**src/rtl/display_stream_monitor.sv**
```systemverilog
// Panel-side checker: deserialises the shift/latch/OE interface and emits one
// {row, bits, on_cycles, shift_cnt} record per displayed pattern on a 1-deep valid/ready slot.
module display_stream_monitor #(
  parameter int segments   = 1,
  parameter int rows       = 8,
  parameter int columns    = 32,
  parameter int countwidth = 16
) (
  input  logic                            clk,
  input  logic                            rst,
  input  logic [3*segments-1:0]           rgb,
  input  logic                            oclk,
  input  logic                            lat,
  input  logic                            oe,
  input  logic [$clog2(rows)-1:0]         row,
  output logic                            m_valid,
  input  logic                            m_ready,
  output logic [$clog2(rows)-1:0]         m_row,
  output logic [3*segments*columns-1:0]   m_bits,
  output logic [countwidth-1:0]           m_on_cycles,
  output logic [$clog2(columns+2)-1:0]    m_shift_cnt,
  output logic                            err_overflow,
  output logic                            err_lat_oe,
  output logic                            err_shift,
  input  logic                            err_clear
);

  localparam int rw = $clog2(rows);
  localparam int cw = 3 * segments;
  localparam int bw = cw * columns;
  localparam int sw = $clog2(columns + 2);

  typedef enum logic {IDLE, ACTIVE} state_t;

  state_t                state_reg;
  logic                  oclk_q_reg;
  logic                  lat_q_reg;
  logic                  lat_armed_reg;
  logic [bw-1:0]         shreg_reg;
  logic [sw-1:0]         shift_cnt_reg;
  logic [bw-1:0]         latched_reg;
  logic [rw-1:0]         lrow_reg;
  logic [sw-1:0]         lshift_reg;
  logic [countwidth-1:0] on_cnt_reg;

  logic                  m_valid_reg;
  logic [rw-1:0]         m_row_reg;
  logic [bw-1:0]         m_bits_reg;
  logic [countwidth-1:0] m_on_cycles_reg;
  logic [sw-1:0]         m_shift_cnt_reg;
  logic                  err_overflow_reg;
  logic                  err_lat_oe_reg;
  logic                  err_shift_reg;

  logic                  oclk_rise;
  logic                  lat_rise;
  logic [bw-1:0]         shreg_next;
  logic [sw-1:0]         shift_cnt_next;
  logic [countwidth-1:0] on_cnt_next;
  logic                  slot_free;
  logic                  emit;

  // A lat rise also requires lat to have been seen low since reset, so
  // releasing reset with lat held high cannot fake a latch.
  always_comb begin
    oclk_rise      = oclk & ~oclk_q_reg;
    lat_rise       = lat & ~lat_q_reg & lat_armed_reg;
    shreg_next     = shreg_reg;
    shift_cnt_next = shift_cnt_reg;
    if (oclk_rise) begin
      shreg_next = {rgb, shreg_reg[bw-1 -: bw-cw]};
      if (shift_cnt_reg != sw'(columns + 1))
        shift_cnt_next = shift_cnt_reg + 1'b1;
    end
    on_cnt_next = on_cnt_reg;
    if (oe && (on_cnt_reg != {countwidth{1'b1}}))
      on_cnt_next = on_cnt_reg + 1'b1;
    slot_free = ~m_valid_reg | m_ready;
    emit      = lat_rise && (state_reg == ACTIVE);
  end

  always_ff @(posedge clk) begin
    if (rst) begin
      state_reg        <= IDLE;
      oclk_q_reg       <= 1'b0;
      lat_q_reg        <= 1'b0;
      lat_armed_reg    <= 1'b0;
      shreg_reg        <= '0;
      shift_cnt_reg    <= '0;
      latched_reg      <= '0;
      lrow_reg         <= '0;
      lshift_reg       <= '0;
      on_cnt_reg       <= '0;
      m_valid_reg      <= 1'b0;
      m_row_reg        <= '0;
      m_bits_reg       <= '0;
      m_on_cycles_reg  <= '0;
      m_shift_cnt_reg  <= '0;
      err_overflow_reg <= 1'b0;
      err_lat_oe_reg   <= 1'b0;
      err_shift_reg    <= 1'b0;
    end else begin
      oclk_q_reg    <= oclk;
      lat_q_reg     <= lat;
      lat_armed_reg <= lat_armed_reg | ~lat;
      shreg_reg     <= shreg_next;

      if (lat_rise) begin
        latched_reg   <= shreg_next;
        lrow_reg      <= row;
        lshift_reg    <= shift_cnt_next;
        shift_cnt_reg <= '0;
        on_cnt_reg    <= '0;
        state_reg     <= ACTIVE;
      end else begin
        shift_cnt_reg <= shift_cnt_next;
        if (state_reg == ACTIVE)
          on_cnt_reg <= on_cnt_next;
      end

      // The oe sample of the latch cycle belongs to the outgoing record.
      if (emit && slot_free) begin
        m_valid_reg     <= 1'b1;
        m_row_reg       <= lrow_reg;
        m_bits_reg      <= latched_reg;
        m_on_cycles_reg <= on_cnt_next;
        m_shift_cnt_reg <= lshift_reg;
      end else if (m_valid_reg && m_ready) begin
        m_valid_reg <= 1'b0;
      end

      if (err_clear) begin
        err_overflow_reg <= 1'b0;
        err_lat_oe_reg   <= 1'b0;
        err_shift_reg    <= 1'b0;
      end else begin
        if (emit && !slot_free)
          err_overflow_reg <= 1'b1;
        if (lat_rise && oe)
          err_lat_oe_reg <= 1'b1;
        if (lat_rise && (shift_cnt_next != sw'(columns)))
          err_shift_reg <= 1'b1;
      end
    end
  end

  assign m_valid      = m_valid_reg;
  assign m_row        = m_row_reg;
  assign m_bits       = m_bits_reg;
  assign m_on_cycles  = m_on_cycles_reg;
  assign m_shift_cnt  = m_shift_cnt_reg;
  assign err_overflow = err_overflow_reg;
  assign err_lat_oe   = err_lat_oe_reg;
  assign err_shift    = err_shift_reg;

endmodule

```
**config.mk**
```make
export PLATFORM = asap7
export DESIGN_NAME = display_stream_monitor
export DESIGN_NICKNAME = d
export VERILOG_FILES = /design/src/rtl/display_stream_monitor.sv
export SDC_FILE = /design/constraint.sdc
export NUM_CORES = 1
export LEC_CHECK = 0
export ABC_AREA = 0
export BUFFER_PORTS_ARGS = -buffer_cell BUFx2_ASAP7_75t_R
export CAP_MARGIN = 20
export CORE_AREA = 1 1 15.6 30.2
export CORNER = BC
export DETAILED_ROUTE_END_ITERATION = 8
export DIE_AREA = 0 0 16.6 31.2
export MAX_ROUTING_LAYER = M5
export PLACE_DENSITY = 0.72
export SLEW_MARGIN = 20
export SYNTH_ARGS = -nofsm -noshare
export SYNTH_HDL_FRONTEND = slang
export SYNTH_SLANG_ARGS = --single-unit
```
**constraint.sdc**
```tcl
# times in ps, capacitances in fF
create_clock -name clk -period 220 [get_ports clk]
set_clock_uncertainty 10 [all_clocks]
set_input_delay 55 -clock clk [delete_from_list [all_inputs] [get_ports clk]]
set_output_delay 55 -clock clk [all_outputs]
set_load 5 [all_outputs]
```
==> metrics.yaml, run 1 <==
global_routing:
  grt-ovfl-total: 0
  grt_max_degree: 49
  grt_pass1_vias: 11683
  grt_pass1_wl_mm: 5.76
  grtUsageTotal: 0.108
timing:
  finalSetupViolCount: 0
  clock.fmax_mhz: 4790
  final_hold_viol_count: 0
  slew_viol_final: 0
  tightestPinTransition_ps: 96.2
  fin_crit_sh: 0.948
  period_needed_ps: 209
  rsz0062_at_grt: "false"
  slew_headroom: 0.699
  setup_tns_ps: 0
finish:
  syn_to_final_growth_pct: 8.37
  layout.nets: 1606
  fin_util: 0.537
  n_antenna_cell: 0
  drive_gt1_frac: 0.381
clock_network:
  cts_tree: "built"
  clock_latency_ps: 67
  root_buffer: "BUFx8"
  cts_buffers: 17
  cts_resized: 0
  clkTransAtPathRegs_ps: 17
  clk_path_buf_depth: 3
  htreeDepth: 1
  clock_sinks: 352
critical_path:
  rr_startpoint: "lat_armed_reg"
  cp-startpoint: "lat_armed_reg"
  worstReg2RegEnd: "latched_reg[63]"
  reg2reg_setup_slack_ps: 11
  crit_required_ps: 270
  path_class: "reg -> reg"
  start_kind: "flop"
  crit_fanout: 48
  reg2reg_depth: 5
  cp-endpoint: "latched_reg[63]"
  cp_data_arrival_time_ps: 258
  cp-end-kind: "flop"
detailed_routing:
  dr_total_vias: 12415
  ant_nets: 0
  firstDrtPassIters: 4
  drtIter0Drc: 392
  via_per_inst: 6.83
  drc: 0
  drt-total-wl_mm: 3.63
  wl_per_cell_um: 2.00
synth:
  yosysMostFrequentCell: "DFFHQNx1"
  yosys_warnings: 1
  yosys.area.top_type: "DFFHQNx1"
  syn_inst: 1552
  synth_area_um2: 208
  synthTopCellsByCount: "352 x DFFHQNx1, 292 x INVx1, 213 x NAND2x1"
  synth_top_cell_area_share: 0.493
  async_flop_share: 0
  synth_area_leaders: "DFFHQNx1 49%, OA211x2 12%, NAND2x1 9.0%"
  ys_types: 37
  seq_area_frac_synth: 0.493
  synth.ff_latch_count: 352
  avgSynthCellArea_um2: 0.134
  yosys_most_used_dff: "DFFHQNx1"
  syn-num-nets: 1565
pwr:
  vdd_drop_max_mv: 9.01
  p_per_area_mw_per_mm2: 21100
  total_power_uw: 4750
  total_leakage_power_uw: 0.146
die:
  start_util: 0.496
  rows: 107
  core_um2: 420
  dieWidth_um: 16.6
  pin_count: 138
  dieArea_um2: 518
  die_y_um: 31.2
placement:
  hpwl_mm: 2.61
  routabilityCongestion: 0.609
  io_buffers: 137
outcome:
  status: "complete, no violations"
hold_path:
  hold_class: "in -> reg"
flow_run:
  drv_cap: 0
## critical path: stages, from the launching register on
cell	delay (ps)
DFFHQNx1	49
INVx1	14
BUFx3	20
AND3x2	31
BUFx24	24
OA22x2	28
## cell type report
| cell class | instances | area (um^2) |
|---|---|---|
| clock buffers | 23 | 6.18 |
| clock inverters | 6 | 0.919 |
| fillers | 2128 | 194 |
| inverters | 293 | 12.9 |
| multi-input cells | 701 | 77.2 |
| flip-flops and latches | 352 | 103 |
| well taps | 214 | 6.24 |
| repair buffers | 228 | 19.5 |
## routing by layer
| layer | up-vias | global-route usage | routed length (um) |
|---|---|---|---|
| M1 | 5078 | - | - |
| M2 | 6768 | 0.171 | 1360 |
| M3 | 485 | 0.192 | 1970 |
| M4 | 84 | 0.0169 | 209 |
| M5 | 0 | 0.0183 | 94 |
| M6 | 0 | - | 0 |
| M7 | - | - | 0 |
## worst min-delay path by stage
| stage | start | to | slack, ps | depth (start not counted) |
|---|---|---|---|---|
| floorplan | lshift_reg[2] | lshift_reg[2] | 26 | 1 |
| global placement | lshift_reg[1] | lshift_reg[1] | 27 | 1 |
| detailed placement | lshift_reg[2] | lshift_reg[2] | 27 | 1 |
| CTS | lat | lat_q_reg | 4 | 3 |
| global route | lat | lat_q_reg | 2 | 3 |
| finish | lat | lat_q_reg | 6 | 3 |
## logic make-up (layout without fill, tap and decap cells)
family                 after synthesis  count (layout)  share of synthesized area
flip-flops                         352             352                      0.493
AO/OA/AOI/OAI                      374             374                      0.226
AND/OR/NAND/NOR                    322             322                      0.141
XOR/XNOR                             5               5                    0.00385
buffers and inverters              499             550                      0.136
## cells in the final DEF, fill, tap and decap left out, types with 10 or more instances in the layout
cell and instances:
INVx1 291, OR3x1 13, DFFHQNx1 352, OA21x2 11, AND3x1 21, OA22x2 96
NAND2x1 212, BUFx2 150, BUFx16f 14, OR4x1 10, NOR2x1 22, BUFx6f 23
OA211x2 211, AO21x1 10, BUFx3 56, AND2x2 12
## stage by stage
| stage | hold slack, ps | cells | cell area (um^2) | setup slack (ps) |
|---|---|---|---|---|
| finish | 5.70 | 1817 | 226 | 11.4 |
| global route | 1.86 | 1817 | 226 | 4.65 |
| CTS | 4.31 | 1816 | 225 | 4.51 |
| detailed placement | 27.0 | 1776 | 218 | -2.72 |
| global placement | 27.0 | 1776 | 218 | -2.20 |
| floorplan | 25.9 | 1552 | 208 | 0.399 |
## where the power goes
group,switching (uW),internal [uW]
clock,845,817
combinational,252,207
sequential,56.2,2570
total,1150,3600
## timing repair
action | in CTS | in global routing
hold endpoints to repair | 9 | 0
setup endpoints to repair | 0 | 1
setup buffers | 0 | 1
hold buffers | 11 | 0
Power figures use the tool's default switching activity.
==> inputs of run 2 (changes only) <==
--- a/config.mk
+++ b/config.mk
@@ -8,10 +8,10 @@
 export ABC_AREA = 0
 export BUFFER_PORTS_ARGS = -buffer_cell BUFx2_ASAP7_75t_R
 export CAP_MARGIN = 20
-export CORE_AREA = 1 1 15.6 30.2
+export CORE_AREA = 1 1 27.5 17.2
 export CORNER = BC
 export DETAILED_ROUTE_END_ITERATION = 8
-export DIE_AREA = 0 0 16.6 31.2
+export DIE_AREA = 0 0 28.5 18.2
 export MAX_ROUTING_LAYER = M5
 export PLACE_DENSITY = 0.72
 export SLEW_MARGIN = 20
==> metrics.yaml, run 2 (same netlist as run 1, synthesis figures left out) <==
outcome:
  status: "complete, no violations"
global_routing:
  grt_pass1_wl_mm: 5.72  # -0.83%
  grt_pass1_vias: 11199  # -4.1%
  grtUsageTotal: 0.107  # -0.000718
  grt_max_degree: 53  # +8.2%
  grt-ovfl-total: 0  # unchanged
die:
  core_um2: 422  # +0.44%
  pin_count: 138  # unchanged
  dieArea_um2: 519  # +0.15%
  rows: 59  # -45%
  start_util: 0.494  # -0.00218
  die_y_um: 18.2  # -42%
  dieWidth_um: 28.5  # +72%
pwr:
  total_leakage_power_uw: 0.146  # -0.25%
  p_per_area_mw_per_mm2: 21500  # +1.8%
  vdd_drop_max_mv: 7.86  # -13%
critical_path:
  cp_data_arrival_time_ps: 144  # -114 ps
  crit_family: "flip-flops"
  cp-end-kind: "primary output"
  crit_required_ps: 155  # -115 ps
  worstReg2RegEnd: "m_on_cycles[12]"
  path_class: "reg -> out"
  crit_fanout: 2  # -96%
  cpPeakStageDelay_ps: 40  # -8 ps
  crit_slowest_cell: "DFFHQNx1"
  crit_buf_inv: 2  # -1
  rr_startpoint: "on_cnt_reg[4]"
  start_kind: "flop"
  reg2reg_setup_slack_ps: 13  # about the same
  reg2reg_depth: 5  # unchanged
  crit_chain: "INVx1, BUFx2"
placement:
  io_buffers: 137  # unchanged
  routabilityCongestion: 0.615  # +0.99%
  dp_cells: 1707  # -3.9%
  hpwl_mm: 2.53  # -2.8%
detailed_routing:
  wl_per_cell_um: 2.07  # +3.4%
  wl_m2_mm: 1.74  # +28%
  via_per_inst: 7.19  # +5.2%
  ant_nets: 0  # unchanged
  drt-total-wl_mm: 3.61  # -0.58%
  wl_m4_um: 279  # +33%
  wl_m3_mm: 1.48  # -25%
  dr_total_vias: 12553  # +1.1%
  drtIter0Drc: 485  # +24%
  drc: 0  # unchanged
  firstDrtPassIters: 4  # unchanged
hold_path:
  worstHoldEndpoint: "shreg_reg[95]"
  hold_class: "in -> reg"
  whs_path_depth: 2  # -1
  hp-start: "rgb[2]"
clock_network:
  cts_hold_buf: 9  # -2
  postCtsSetupBuffers: 0  # unchanged
  cts_tree: "built"
  root_buffer: "BUFx8"
  cts_buffers: 18  # +1
  clk_path_buf_depth: 3  # unchanged
  cts_resized: 0  # unchanged
  htreeDepth: 1  # unchanged
  clock_latency_ps: 68  # about the same
  clock_sinks: 352  # unchanged
  clkTransAtPathRegs_ps: 15  # about the same
timing:
  hold-worst-slack_ps: 1.52  # -4.18 ps
  slew_headroom: 0.764  # +0.0643
  slew_viol_final: 0  # unchanged
  tightestPinTransition_ps: 75.7  # -20.6 ps
  period_needed_ps: 209  # +0.408 ps
  fin_crit_sh: 0.950  # +0.00185
  rsz0062_at_grt: "false"
  setup_tns_ps: 0  # unchanged
  final_hold_viol_count: 0  # unchanged
  clock.fmax_mhz: 4790  # -0.20%
  finalSetupViolCount: 0  # unchanged
finish:
  layout_common_cells: "352 x DFFHQNx1, 291 x INVx1, 212 x NAND2x1"
  fin_cells: 1747  # -3.9%
  final_common_cell: "DFFHQNx1"
  drive_gt1_frac: 0.379  # -0.00155
  n_antenna_cell: 0  # unchanged
  syn_to_final_growth_pct: 7.41
  layout.nets: 1601  # -0.31%
  nFillCells: 2014  # -5.4%
flow_run:
  drv_cap: 0  # unchanged
[run 2: changes by cell type in the layout (fill, tap and decap cells not counted)]
cell | previous run | this run
BUFx24 | 2 | 0
BUFx2 | 150 | 149
BUFx16f | 14 | 16
BUFx6f | 23 | 31
BUFx4f | 1 | 4
BUFx3 | 56 | 45
INVx3 | 4 | 2
CKINVDCx14 | 0 | 1
CKINVDCx16 | 1 | 0
INVx8 | 1 | 0
[run 2: routing by layer]
layer | vias up | track usage | part of all wire
M1 | 5069 | - | -
M2 | 6751 | 0.231 | 0.48
M3 | 624 | 0.138 | 0.41
M4 | 109 | 0.0202 | 0.077
M5 | 0 | 0.0151 | 0.029
M6 | 0 | - | 0
M7 | - | - | 0
[run 2: cell type report]
cell class	instances	area, um^2	area share
Clock buffer	28	6.81	0.0305
Clock inverter	3	0.598	0.00267
Inverter	293	12.9	0.0575
Multi-Input combinational cell	701	77.2	0.345
Sequential cell	352	103	0.459
Tap cell	148	4.32	0.0193
Timing Repair Buffer	222	19.1	0.0854
[run 2: worst max-delay path by stage]
stage	from	to	slack (ps)	cells past startpoint
global route	m_bits[95]	m_bits[95]	2	2
CTS	m_bits[95]	m_bits[95]	6	2
detailed placement	m_ready	m_bits[38]	2	7
finish	m_bits[95]	m_bits[95]	11	2
global placement	m_ready	m_bits[44]	2	7
floorplan	rst	m_on_cycles[14]	0.4	7
[run 2: stage by stage]
stage | utilization | area (um^2) | setup WS [ps] | power (uW)
6_report | 0.530 | 224 | 11.0 | 4800
5_1_grt | 0.530 | 224 | 1.68 | 4910
4_1_cts | 0.530 | 224 | 6.02 | 4820
3_5_place_dp | 0.511 | 215 | 1.56 | 3170
3_3_place_gp | 0.511 | 215 | 1.87 | 3170
2_1_floorplan | - | 208 | 0.399 | 3140
[run 2: worst reg2reg max path, stage delays in order (launching register included)]
cell and delay, ps:
DFFHQNx1 41, OR4x2 40, OR4x1 50, BUFx3 27
NAND3x1 12, AND3x1 19
[run 2: report_power, final]
part	internal (uW)	switching [uW]	total, uW	leakage (uW)
clock network	865	837	1700	0.00699
registers	2580	55.7	2630	0.0575
logic	207	253	460	0.0812
